## config.mk

```make
export PLATFORM = ihp-sg13g2
export DESIGN_NAME = button_event_arbiter_flat
export DESIGN_NICKNAME = d
export VERILOG_FILES = /design/src/rtl/button_event_arbiter_if.sv /design/src/rtl/button_event_arbiter.sv /design/src/flat_wrapper.sv
export SDC_FILE = /design/constraint.sdc
export NUM_CORES = 1
export LEC_CHECK = 0
export BUFFER_PORTS_ARGS = -buffer_cell sg13g2_buf_2
export CAP_MARGIN = 20
export CORE_AREA = 25 25 88 91
export DETAILED_ROUTE_END_ITERATION = 16
export DIE_AREA = 0 0 113 116
export SKIP_CTS_REPAIR_TIMING = 1
export SYNTH_ARGS = -nofsm -noshare
export SYNTH_HDL_FRONTEND = slang
export SYNTH_SLANG_ARGS = --single-unit
```

## constraint.sdc

```tcl
create_clock -name clk -period 1.98 [get_ports clk]
set_clock_uncertainty 0.15 [all_clocks]
set_input_delay 0.594 -clock clk [delete_from_list [all_inputs] [get_ports clk]]
set_output_delay 0.594 -clock clk [all_outputs]
set_load 0.05 [all_outputs]
```

## src/rtl/button_event_arbiter_if.sv

```systemverilog
// Valid/ready command channel between the button arbiter (master) and its consumer (slave).
interface button_event_arbiter_if #(
  parameter int unsigned IDX_W = 2
);
  logic             cmd_valid;
  logic             cmd_ready;
  logic [IDX_W-1:0] cmd_id;

  modport master (
    output cmd_valid,
    output cmd_id,
    input  cmd_ready
  );

  modport slave (
    input  cmd_valid,
    input  cmd_id,
    output cmd_ready
  );
endinterface

```

## src/rtl/button_event_arbiter.sv

```systemverilog
// Queues one pending event per push-button and offers them round-robin, one at a time,
// to a single consumer; sticky per-button flags record presses lost while already pending.
module button_event_arbiter #(
  parameter int unsigned N_BTN = 4,
  parameter int unsigned IDX_W = 2
) (
  input  logic                          clk,
  input  logic                          rst,
  input  logic [N_BTN-1:0]              btn_pulse,
  input  logic                          busy,
  input  logic                          clr_overflow,
  output logic [N_BTN-1:0]              overflow,
  button_event_arbiter_if.master        cmd_if
);

  typedef enum logic {StIdle, StOffer} state_e;

  state_e           state_q, state_d;
  logic [N_BTN-1:0] pending_q, pending_d;
  logic [N_BTN-1:0] overflow_q, overflow_d;
  logic             cmd_valid_q, cmd_valid_d;
  logic [IDX_W-1:0] cmd_id_q, cmd_id_d;
  logic [IDX_W-1:0] last_grant_q, last_grant_d;

  logic             handshake;
  logic [N_BTN-1:0] grant_clr;
  logic [N_BTN-1:0] ovf_set;
  logic             pick_found;
  logic [IDX_W-1:0] pick_idx;

  assign handshake = cmd_valid_q & cmd_if.cmd_ready;

  always_comb begin
    for (int unsigned i = 0; i < N_BTN; i++) begin
      grant_clr[i] = handshake && (cmd_id_q == IDX_W'(i));
    end
  end

  // A new press beats a same-cycle grant clear and is not counted as lost.
  always_comb begin
    ovf_set    = btn_pulse & pending_q & ~grant_clr;
    pending_d  = btn_pulse | (pending_q & ~grant_clr);
    overflow_d = ovf_set | (clr_overflow ? '0 : overflow_q);
  end

  // Round-robin search starting just after the last granted index, wrapping modulo N_BTN.
  always_comb begin
    int unsigned cand;
    pick_found = 1'b0;
    pick_idx   = '0;
    cand       = 0;
    for (int unsigned k = 1; k <= N_BTN; k++) begin
      cand = 32'(last_grant_q) + k;
      if (cand >= N_BTN) begin
        cand = cand - N_BTN;
      end
      if (!pick_found && (|(pending_q & (N_BTN'(1) << cand)))) begin
        pick_found = 1'b1;
        pick_idx   = IDX_W'(cand);
      end
    end
  end

  always_comb begin
    state_d      = state_q;
    cmd_valid_d  = cmd_valid_q;
    cmd_id_d     = cmd_id_q;
    last_grant_d = last_grant_q;
    unique case (state_q)
      StIdle: begin
        if (!busy && pick_found) begin
          cmd_id_d    = pick_idx;
          cmd_valid_d = 1'b1;
          state_d     = StOffer;
        end else begin
          cmd_valid_d = 1'b0;
        end
      end
      StOffer: begin
        // busy is deliberately ignored here: an offer once made is never withdrawn.
        if (cmd_if.cmd_ready) begin
          cmd_valid_d  = 1'b0;
          last_grant_d = cmd_id_q;
          state_d      = StIdle;
        end
      end
    endcase
  end

  always_ff @(posedge clk) begin
    if (!rst) begin
      state_q      <= StIdle;
      pending_q    <= '0;
      overflow_q   <= '0;
      cmd_valid_q  <= 1'b0;
      cmd_id_q     <= '0;
      last_grant_q <= IDX_W'(N_BTN - 1);
    end else begin
      state_q      <= state_d;
      pending_q    <= pending_d;
      overflow_q   <= overflow_d;
      cmd_valid_q  <= cmd_valid_d;
      cmd_id_q     <= cmd_id_d;
      last_grant_q <= last_grant_d;
    end
  end

  assign cmd_if.cmd_valid = cmd_valid_q;
  assign cmd_if.cmd_id    = cmd_id_q;
  assign overflow         = overflow_q;

endmodule

```

## src/flat_wrapper.sv

```systemverilog
// flat-port wrapper written by rule: the top's interface ports become plain ports
module button_event_arbiter_flat 
#(
  parameter int unsigned N_BTN = 4,
  parameter int unsigned IDX_W = 2
)
  (clk, rst, btn_pulse, busy, clr_overflow, overflow, cmd_if_cmd_valid, cmd_if_cmd_id, cmd_if_cmd_ready);
  button_event_arbiter_if #(.IDX_W(IDX_W)) cmd_if_i ();
  input  logic clk;
  input  logic rst;
  input  logic [N_BTN-1:0] btn_pulse;
  input  logic busy;
  input  logic clr_overflow;
  output logic [N_BTN-1:0] overflow;
  output wire logic [$bits(cmd_if_i.cmd_valid)-1:0] cmd_if_cmd_valid;
  output wire logic [$bits(cmd_if_i.cmd_id)-1:0] cmd_if_cmd_id;
  input wire logic [$bits(cmd_if_i.cmd_ready)-1:0] cmd_if_cmd_ready;
  assign cmd_if_cmd_valid = cmd_if_i.cmd_valid;
  assign cmd_if_cmd_id = cmd_if_i.cmd_id;
  assign cmd_if_i.cmd_ready = cmd_if_cmd_ready;
  button_event_arbiter #(.N_BTN(N_BTN), .IDX_W(IDX_W)) u_core (.clk(clk), .rst(rst), .btn_pulse(btn_pulse), .busy(busy), .clr_overflow(clr_overflow), .overflow(overflow), .cmd_if(cmd_if_i));
endmodule
```

Yosys cells after proc, flatten, opt, wreduce, memory -nomap -nowiden
Index checks and enable logic that the tools add are counted.
Widths: inputs -> output; s select.
{"block": "word_totals", "inputBits": 9, "elab_cells": 75, "ramBits": 0, "ff_bits": 14, "output_inout_bits": 7, "mem_bits_ro": 0, "n_memories": 0, "latchBits": 0}
{"block": "op_classes", "n_eq_ne": 4, "mul": 0, "bitwise_logic": 12, "n_mux": 18, "n_div": 0, "n_lt_le_gt_ge": 4, "add_sub_neg": 8, "reduce_logical": 19, "shift": 4}
{"op": "$ge 32x3->1 const B", "n": 4}
{"op": "$mux 32", "n": 4}
{"op": "$shl 1x32->4 const A", "n": 4}
{"op": "$sub 32x3->32 const B", "n": 4}
{"op": "$and 4x4->4", "n": 7}
{"op": "$reduce_or 4->1", "n": 4}
{"op": "$logic_and 1x1->1", "n": 8}
{"op": "$mux 2", "n": 4}
{"op": "$or 4x4->4", "n": 2}
{"op": "$mux 1", "n": 7}
{"op": "$add 2x2->3 const B", "n": 2}
{"op": "$add 2x3->4 const B", "n": 1}
{"op": "$eq 2x2->1 const B", "n": 2}
{"op": "$logic_not 1->1", "n": 4}
{"op": "$mux 4", "n": 1}
{"op": "$not 4->4", "n": 1}
{"op": "$pmux 1 s2", "n": 2}
{"op": "$reduce_and 2->1", "n": 2}
{"op": "$add 2x1->3 const B", "n": 1}
{"op": "$eq 2x1->1 const B", "n": 1}
{"op": "$logic_not 2->1", "n": 1}
{"op": "$ne 2x2->1 const B", "n": 1}
{"op": "$and 1x1->1", "n": 1}
{"op": "$not 1->1", "n": 1}

Longest topological paths before layout
Gate-level depths: netlist (run 1).
{"block": "logic_depth", "word_depth": 19, "mapped_depth": 4, "depth_no_buf": 4}

Worst setup path after synthesis (run 1)
Ideal clock, no wire load.
{"block": "synth_timing", "kind": "input to register", "startpoint": "input busy", "endpoint": "register u_core.cmd_id_q[1] (netlist: u_core.cmd_if.cmd_id[1])", "setup_ns": 0.121, "setup_slack_ns": 0.718, "arrival_ns": 0.991, "t_required_ns": 1.709, "stages": 3, "cell_sequence": "or3_1 nor4_2 nand2b_1"}
{"block": "synth_between", "elab_chain_cells": 3}
{"item": "from (decl)", "line": "flat_wrapper.sv:12", "rtl": "input logic busy;"}
{"item": "$logic_not 1->1", "line": "button_event_arbiter.sv:71", "rtl": "if (!busy && pick_found) begin"}
{"item": "$logic_and 1x1->1", "line": "button_event_arbiter.sv:71"}
{"item": "$reduce_and 2->1 (no line)"}
{"item": "to (signal assigned)", "line": "button_event_arbiter.sv:103", "rtl": "cmd_id_q <= cmd_id_d;"}
{"item": "to (decl)", "line": "button_event_arbiter.sv:22", "rtl": "logic [IDX_W-1:0] cmd_id_q, cmd_id_d;"}
No other way between the ends.
A chain may end at the register's enable or synchronous reset.

Final worst setup path (run 1)
{"block": "layout_timing", "startpoint": "register u_core.cmd_id_q[1] (netlist: u_core.cmd_if.cmd_id[1])", "endpoint": "output cmd_if_cmd_id[1]"}
{"item": "to (decl)", "line": "flat_wrapper.sv:16", "rtl": "output wire logic [$bits(cmd_if_i.cmd_id)-1:0] cmd_if_cmd_id;"}
No word-level cell between the ends.

==> results.json, run 1 <==
{
  "die_y_um": 116,
  "path_cells": "buf_2",
  "drc": 0,
  "synth_area_per_cell_um2": 16.4,
  "synthesis.area_um2": 1240,
  "dp_cells": 104,
  "worstPathRequired_ns": 1.24,
  "synth_cell_types": 19,
  "portBuffers": 15,
  "grt_usage_pct": 2.81,
  "drt_pass1_iterations": 4,
  "status": "complete, no violations",
  "gp_congestion": 0.472,
  "finalSetupViolCount": 0,
  "clkTransAtPathRegs_ns": 0.07,
  "nWellTaps": 0,
  "ys.warnings.count": 1,
  "drv_fanout": 0,
  "critPathBufInv": 1,
  "final_area_um2": 1500,
  "finalCritPeriodShare_pct": 69.6,
  "ff2ff_setup_slack_ns": 0.93,
  "synth.most_common_cell": "dfrbpq_1",
  "worst_setup_path_start_kind": "register",
  "vias": 589,
  "cp_max_fo": 7,
  "cts_tree": "done",
  "cpPeakStageDelay_ns": 0.28,
  "nNetsFinal": 118,
  "insertedDiodeCount": 0,
  "grt_max_degree": 9,
  "r2r-start": "u_core.pending_q[1]$_SDFF_PN0_",
  "ys_top_cells_by_area": "dfrbpq_1 (55%), o21ai_1 (8.0%), nand3_1 (6.6%)",
  "end_kind": "primary output",
  "io_pins": 16,
  "root_buffer": "buf_2",
  "max_clock_freq_mhz": 725,
  "hold_ws_ns": 0.176,
  "drv_slew": 0,
  "crit_end": "cmd_if_cmd_id[1]",
  "synth_top_area_cell": "dfrbpq_1",
  "drtAntennaViolNets": 0,
  "netlist_instances": 76,
  "crit_family": "flip-flops",
  "viasPerCell": 5.50,
  "grt_pass1_vias": 613,
  "ctsHtreeMaxLevel": 1,
  "synthTopCellsByCount": "dfrbpq_1 (14), o21ai_1 (11), inv_1 (9), nand3_1 (9), nand2_1 (6)",
  "slew_headroom_pct": 93.0,
  "cts_buffers": 3,
  "rr_worst_depth": 4,
  "r2r_end": "u_core.cmd_if.cmd_id[1]$_SDFFE_PN0P_",
  "ir_drop_mv": 1.78,
  "drt_iter0_drc": 59,
  "rsz0062_at_grt": "no",
  "crit_type": "reg2out",
  "grt_antenna_before_repair": 0,
  "die_width_um": 113,
  "routedWlPerCell_um": 23.3,
  "grt-ovfl-total": 0,
  "grt_pass1_wl_um": 4020,
  "clockBufferDepth": 2,
  "dpl_cell_area_um2": 1470,
  "yosysSeqAreaShare_pct": 55.2,
  "max_cap_viol_count": 0,
  "layout-drive-gt1-share_pct": 18.7,
  "worstSetupStartpoint": "u_core.cmd_if.cmd_id[1]$_SDFFE_PN0P_",
  "clk_latency_ns": 0.17,
  "cts.sinks": 14,
  "worst-path-stages": 1,
  "totalWireLength_um": 2490,
  "tightest_slew_ns": 0.176,
  "synthFlopType": "dfrbpq_1",
  "dp_hpwl_um": 2060,
  "fillers": 273,
  "tns_ns": 0,
  "num_rows": 17,
  "post-place-ws_ns": 0.573,
  "core_area_um2": 4010,
  "slowest_stage": "dfrbpq_1",
  "hold_path_class": "reg2reg",
  "arrival_ns": 0.63,
  "ys_ff_latch": 14,
  "area_growth_pct": 20.6,
  "start_util_pct": 31.0,
  "worst_slack_ns": 0.601,
  "fin_crit_ns": 1.38,
  "yosysTopAreaCellShare_pct": 55.2,
  "p_leak_nw": 159,
  "powerDensity_nw_per_um2": 372,
  "final_hold_viol_count": 0,
  "final_cells": 107,
  "fp.dieArea_um2": 13100
}
## metrics by stage
step                util (%)  total power [mW]
floorplan                  -             0.456
global placement        36.7             0.478
detailed placement      36.7             0.480
CTS                     37.4             0.561
global route            37.4             0.577
finish                  37.4             0.558
## cells in the final DEF, fill, tap and decap left out
cell type	netlist	routed
nand3b_1	2	2
nand3_1	9	9
nor2b_1	1	1
o21ai_1	11	11
buf_1	0	1
nor2_1	3	3
tiehi	1	14
and2_1	2	2
nor4_2	2	2
nor3_1	1	1
dfrbpq_1	14	14
or3_1	1	1
nand2_1	6	6
buf_2	1	18
nand4_1	1	1
a21oi_1	5	5
nand2b_1	5	5
inv_1	9	9
a221oi_1	1	1
a22oi_1	1	1
## sequential cells by signal, summed over array words and instances (netlist names)
register and flops:
u_core.cmd_if.cmd_id 2, u_core.cmd_if.cmd_valid 1, u_core.last_grant_q 2, u_core.overflow 4
u_core.pending_q 4, u_core.state_q 1
## cells by family after synthesis
kind of cell           synth area share (%)
AND/OR/NAND/NOR                        25.8
AO/OA/AOI/OAI                          13.7
flip-flops                             55.2
buffers and inverters                  4.67
other                                 0.584
## per-layer routing
metal / global-route usage [%] / routed length [µm]
Metal4: 0 / 32
Metal3: 4.34 / 1030
Metal2: 7.17 / 1430
Metal5: 0 / 0
## area by class of cell
| class | instances | area [µm²] | share of cell area [%] |
|---|---|---|---|
| Clock buffer | 3 | 27.2 | 1.82 |
| Inverter | 9 | 49.0 | 3.27 |
| Multi-Input combinational cell | 51 | 492 | 32.8 |
| Sequential cell | 14 | 686 | 45.8 |
| Tie cell | 14 | 102 | 6.78 |
| Timing Repair Buffer | 16 | 143 | 9.56 |
## where the power goes
group / internal, mW / total [mW] / switching (mW)
Clock: 0.0306 / 0.0849 / 0.0542
Combinational: 0.0228 / 0.0640 / 0.0412
Sequential: 0.395 / 0.409 / 0.0143
## worst min path at each step
stage / startpoint / endpoint / slack (ns) / cells past startpoint
5_1_grt: u_core.overflow[0]$_SDFF_PN0_ / u_core.overflow[0]$_SDFF_PN0_ / 0.22 / 2
3_5_place_dp: u_core.overflow[0]$_SDFF_PN0_ / u_core.overflow[0]$_SDFF_PN0_ / 0.16 / 2
4_1_cts: u_core.overflow[0]$_SDFF_PN0_ / u_core.overflow[0]$_SDFF_PN0_ / 0.18 / 2
6_report: u_core.overflow[0]$_SDFF_PN0_ / u_core.overflow[0]$_SDFF_PN0_ / 0.18 / 2
2_1_floorplan: u_core.last_grant_q[0]$_SDFFE_PN1P_ / u_core.last_grant_q[0]$_SDFFE_PN1P_ / 0.15 / 2
3_3_place_gp: u_core.overflow[0]$_SDFF_PN0_ / u_core.overflow[0]$_SDFF_PN0_ / 0.14 / 2
(Power assumes the default switching activity.)
==> run 2, diff against run 1 <==
==> constraint.sdc (replaced) <==
create_clock -name clk -period 1.4 [get_ports clk]
set_clock_uncertainty 0.15 [all_clocks]
set_input_delay 0.42 -clock clk [delete_from_list [all_inputs] [get_ports clk]]
set_output_delay 0.42 -clock clk [all_outputs]
set_load 0.05 [all_outputs]
==> run 2 against run 1 <==
Against the previous run:
- worst setup slack worse by 0.40 ns
- clock-buffer cell count unchanged
- non-clock buffer count stayed put
- final cell count is the same
- routed wire length down 1.6%
- die area stayed put
- largest cell class unchanged
- global-route usage hardly changed
==> results.json, run 2 (synthesis gave the netlist of run 1 again) <==
{
  "max_clock_freq_mhz": 831,
  "start_util_pct": 31.0,
  "arrival_ns": 0.63,
  "p_leak_nw": 159,
  "drc": 0,
  "clkTransAtPathRegs_ns": 0.07,
  "layout_commonest_cell": "buf_2",
  "worstPathRequired_ns": 0.83,
  "ctsHtreeMaxLevel": 1,
  "root_buffer": "buf_2",
  "critPathBufInv": 1,
  "cts.sinks": 14,
  "vias": 586,
  "tns_ns": 0,
  "crit_type": "reg2out",
  "grt-ovfl-total": 0,
  "grt_pass1_wl_um": 3970,
  "status": "complete, no violations",
  "cpPeakStageDelay_ns": 0.27,
  "grt_antenna_before_repair": 0,
  "rsz0062_at_grt": "no",
  "die_width_um": 113,
  "drv_slew": 0,
  "portBuffers": 15,
  "crit_family": "flip-flops",
  "post-route-util_pct": 37.4,
  "drt_iter0_drc": 89,
  "clockBufferDepth": 2,
  "nNetsFinal": 118,
  "slew_headroom_pct": 93.9,
  "worst_setup_path_start_kind": "register",
  "grt_max_degree": 9,
  "routedWlPerCell_um": 22.9,
  "powerDensity_nw_per_um2": 527,
  "core_area_um2": 4010,
  "drt_pass1_iterations": 4,
  "clk_latency_ns": 0.18,
  "finalCritPeriodShare_pct": 85.9,
  "drv_fanout": 0,
  "max_cap_viol_count": 0,
  "ff2ff_setup_slack_ns": 0.38,
  "hold_path_class": "reg2reg",
  "cts_buffers": 3,
  "drtAntennaViolNets": 0,
  "ir_drop_mv": 3.23,
  "cp_max_fo": 7,
  "final_cell_mix": "buf_2 (18), dfrbpq_1 (14), tiehi (14), o21ai_1 (11)",
  "fillers": 277,
  "io_pins": 16,
  "fp.dieArea_um2": 13100,
  "final_hold_viol_count": 0,
  "finalSetupViolCount": 0,
  "totalWireLength_um": 2450,
  "viasPerCell": 5.48,
  "gp_congestion": 0.472,
  "num_rows": 17,
  "grt_pass1_vias": 597,
  "fin_crit_ns": 1.20,
  "final_area_um2": 1500,
  "path_cells": "buf_2",
  "tightest_slew_ns": 0.154,
  "end_kind": "primary output",
  "dp_hpwl_um": 2000,
  "die_y_um": 116,
  "layout-drive-gt1-share_pct": 18.7,
  "insertedDiodeCount": 0,
  "dpl_cell_area_um2": 1470,
  "grt_usage_pct": 2.80,
  "cts_tree": "done",
  "area_growth_pct": 20.6,
  "nWellTaps": 0,
  "slowest_stage": "dfrbpq_1"
}
## run 2: where the power goes
group / internal [mW] / total, mW / switching (mW)
clock: 0.0432 / 0.122 / 0.0783
sequential: 0.558 / 0.578 / 0.0195
combinational: 0.0323 / 0.0902 / 0.0579
## run 2: area by class of cell
class / count / area (µm²) / area share (%)
clock buffers: 3 / 27.2 / 1.82
inverters: 9 / 49.0 / 3.27
multi-input cells: 51 / 492 / 32.8
flip-flops and latches: 14 / 686 / 45.8
tie cells: 14 / 102 / 6.78
repair buffers: 16 / 143 / 9.56
## run 2: per-stage QoR
step                setup WS (ns)  cells  power [mW]  hold WS (ns)
finish                      0.197    107       0.790         0.172
global route                0.115    107       0.821         0.213
CTS                         0.177    107       0.796         0.182
detailed placement          0.167    104       0.679         0.160
global placement            0.180    104       0.675         0.136
floorplan                   0.312     89       0.644         0.150
## run 2: path summary, 6_finish.rpt
path,from,endpoint,depth (start not counted)
max,u_core.cmd_if.cmd_id[1]$_SDFFE_PN0P_,cmd_if_cmd_id[1],1
min,u_core.overflow[1]$_SDFF_PN0_,u_core.overflow[1]$_SDFF_PN0_,2
max reg2reg,u_core.pending_q[2]$_SDFF_PN0_,u_core.cmd_if.cmd_id[1]$_SDFFE_PN0P_,4
min reg2reg,u_core.overflow[1]$_SDFF_PN0_,u_core.overflow[1]$_SDFF_PN0_,2
## run 2: routing by layer
layer	global-route usage, %	vias to the layer above	routed length [µm]
Metal4	0	0	59
Metal5	0	-	0
Metal2	7.24	253	1400
Metal3	4.26	12	991
Metal1	-	321	-
## run 2: worst min-delay path: cells and delay by family (launching register included)
| family | cells | cell delay (ns) |
|---|---|---|
| flops | 1 | 0.20 |
| compound gates | 1 | 0.05 |
| simple gates | 1 | 0.04 |
==> run 3, diff against run 2 <==
--- a/config.mk
+++ b/config.mk
@@ -10,6 +10,7 @@
 export CORE_AREA = 25 25 88 91
 export DETAILED_ROUTE_END_ITERATION = 16
 export DIE_AREA = 0 0 113 116
+export GPL_TIMING_DRIVEN = 0
 export SKIP_CTS_REPAIR_TIMING = 1
 export SYNTH_ARGS = -nofsm -noshare
 export SYNTH_HDL_FRONTEND = slang
==> run 3 against run 2 <==
Against the previous run:
- routed wire length is 9.4% lower
- hold slack worse by 0.014 ns
- flip-flop and latch count stayed put
- sequential power hardly changed
- critical endpoint unchanged
- largest cell class unchanged
==> results.json, run 3 (synthesis gave the netlist of run 1 again) <==
{
  "status": "complete, no violations",
  "die_width_um": 113,
  "grt-ovfl-total": 0,
  "arrival_ns": 0.63,
  "rr_worst_depth": 4,
  "finalSetupViolCount": 0,
  "core_area_um2": 4010,
  "die_y_um": 116,
  "ctsHtreeMaxLevel": 1,
  "crit_family": "flip-flops",
  "worst_setup_path_start_kind": "register",
  "cts_tree": "done",
  "critPathBufInv": 1,
  "area_growth_pct": 21.3,
  "hold_path_class": "reg2reg",
  "cpPeakStageDelay_ns": 0.27,
  "p_leak_nw": 158,
  "crit_end": "cmd_if_cmd_id[1]",
  "totalWireLength_um": 2220,
  "worstPathRequired_ns": 0.83,
  "post-route-util_pct": 37.6,
  "drt_iter0_drc": 46,
  "ff2ff_setup_slack_ns": 0.38,
  "clkTransAtPathRegs_ns": 0.08,
  "cp_max_fo": 7,
  "viasPerCell": 5.26,
  "gp_congestion": 0.473,
  "drtAntennaViolNets": 0,
  "path_cells": "buf_2",
  "layout_commonest_cell": "buf_2",
  "portBuffers": 15,
  "slew_headroom_pct": 93.3,
  "slowest_stage": "dfrbpq_1",
  "drt_pass1_iterations": 4,
  "final_hold_viol_count": 0,
  "dp_hpwl_um": 1840,
  "num_rows": 17,
  "dr_wl_metal4_um": 15,
  "r2r_end": "u_core.cmd_if.cmd_id[1]$_SDFFE_PN0P_",
  "wl_metal2_um": 1260,
  "dpl_cell_area_um2": 1480,
  "worstSetupStartpoint": "u_core.cmd_if.cmd_id[1]$_SDFFE_PN0P_",
  "io_pins": 16,
  "grt_antenna_before_repair": 0,
  "insertedDiodeCount": 0,
  "grt_usage_pct": 2.49,
  "start_util_pct": 31.0,
  "max_clock_freq_mhz": 832,
  "ir_drop_mv": 4.03,
  "clk_latency_ns": 0.17,
  "drv_fanout": 0,
  "clockBufferDepth": 2,
  "vias": 568,
  "root_buffer": "buf_2",
  "crit_type": "reg2out",
  "grt_pass1_vias": 590,
  "nNetsFinal": 119,
  "tns_ns": 0,
  "nWellTaps": 0,
  "routedWlPerCell_um": 20.6,
  "metal3_length_um": 949,
  "fillers": 277,
  "fp.dieArea_um2": 13100,
  "worst-path-stages": 1,
  "tightest_slew_ns": 0.167,
  "final_area_um2": 1510,
  "cts_buffers": 3,
  "cts.sinks": 14,
  "rsz0062_at_grt": "no",
  "final_cell_mix": "buf_2 (19), dfrbpq_1 (14), tiehi (14), o21ai_1 (11)",
  "layout-drive-gt1-share_pct": 19.4,
  "finalCritPeriodShare_pct": 85.9,
  "r2r-start": "u_core.pending_q[2]$_SDFF_PN0_",
  "drv_slew": 0,
  "grt_pass1_wl_um": 3590,
  "powerDensity_nw_per_um2": 522,
  "drc": 0,
  "end_kind": "primary output",
  "max_cap_viol_count": 0,
  "grt_max_degree": 9,
  "fin_crit_ns": 1.20
}
run 3: per-layer routing:
| metal | global-route usage [%] | vias to the layer above | part of all wire, % |
|---|---|---|---|
| Metal1 | - | 322 | - |
| Metal2 | 6.05 | 240 | 57 |
| Metal3 | 4.09 | 6 | 43 |
| Metal4 | 0 | 0 | 0.68 |
| Metal5 | 0 | - | 0 |
run 3: layout make-up:
| type | count | area [µm²] | share of cell area [%] |
|---|---|---|---|
| plain buffers | 1 | 9.07 | 0.602 |
| clock buffers | 3 | 27.2 | 1.81 |
| inverters | 9 | 49.0 | 3.25 |
| multi-input cells | 51 | 492 | 32.6 |
| flip-flops and latches | 14 | 686 | 45.5 |
| tie cells | 14 | 102 | 6.74 |
| repair buffers | 16 | 143 | 9.51 |
run 3: stage by stage:
step | std cells | setup slack (ns) | hold slack (ns) | power, mW
4_1_cts | 108 | 0.178 | 0.164 | 0.792
2_1_floorplan | 89 | 0.312 | 0.150 | 0.644
3_5_place_dp | 105 | 0.0897 | 0.142 | 0.678
3_3_place_gp | 104 | 0.178 | 0.135 | 0.675
5_1_grt | 108 | 0.152 | 0.183 | 0.814
6_report | 108 | 0.198 | 0.158 | 0.787
run 3: worst min-delay path: stages (launching register included):
cell and delay [ns]:
dfrbpq_1 0.20, nand3_1 0.04, o21ai_1 0.04
run 3: worst min-delay path by stage:
stage / from / endpoint / slack, ns / depth (start not counted)
after floorplan: u_core.last_grant_q[0]$_SDFFE_PN1P_ / u_core.last_grant_q[0]$_SDFFE_PN1P_ / 0.15 / 2
after global placement: u_core.overflow[0]$_SDFF_PN0_ / u_core.overflow[0]$_SDFF_PN0_ / 0.14 / 2
after detailed placement: u_core.overflow[0]$_SDFF_PN0_ / u_core.overflow[0]$_SDFF_PN0_ / 0.14 / 2
after CTS: u_core.overflow[0]$_SDFF_PN0_ / u_core.overflow[0]$_SDFF_PN0_ / 0.16 / 2
after global routing: u_core.overflow[1]$_SDFF_PN0_ / u_core.overflow[1]$_SDFF_PN0_ / 0.18 / 2
final: u_core.overflow[0]$_SDFF_PN0_ / u_core.overflow[0]$_SDFF_PN0_ / 0.16 / 2
run 3: power breakdown:
| part | switching [mW] | internal, mW | total, mW |
|---|---|---|---|
| clock network | 0.0768 | 0.0432 | 0.120 |
| registers | 0.0189 | 0.558 | 0.577 |
| logic | 0.0563 | 0.0329 | 0.0892 |
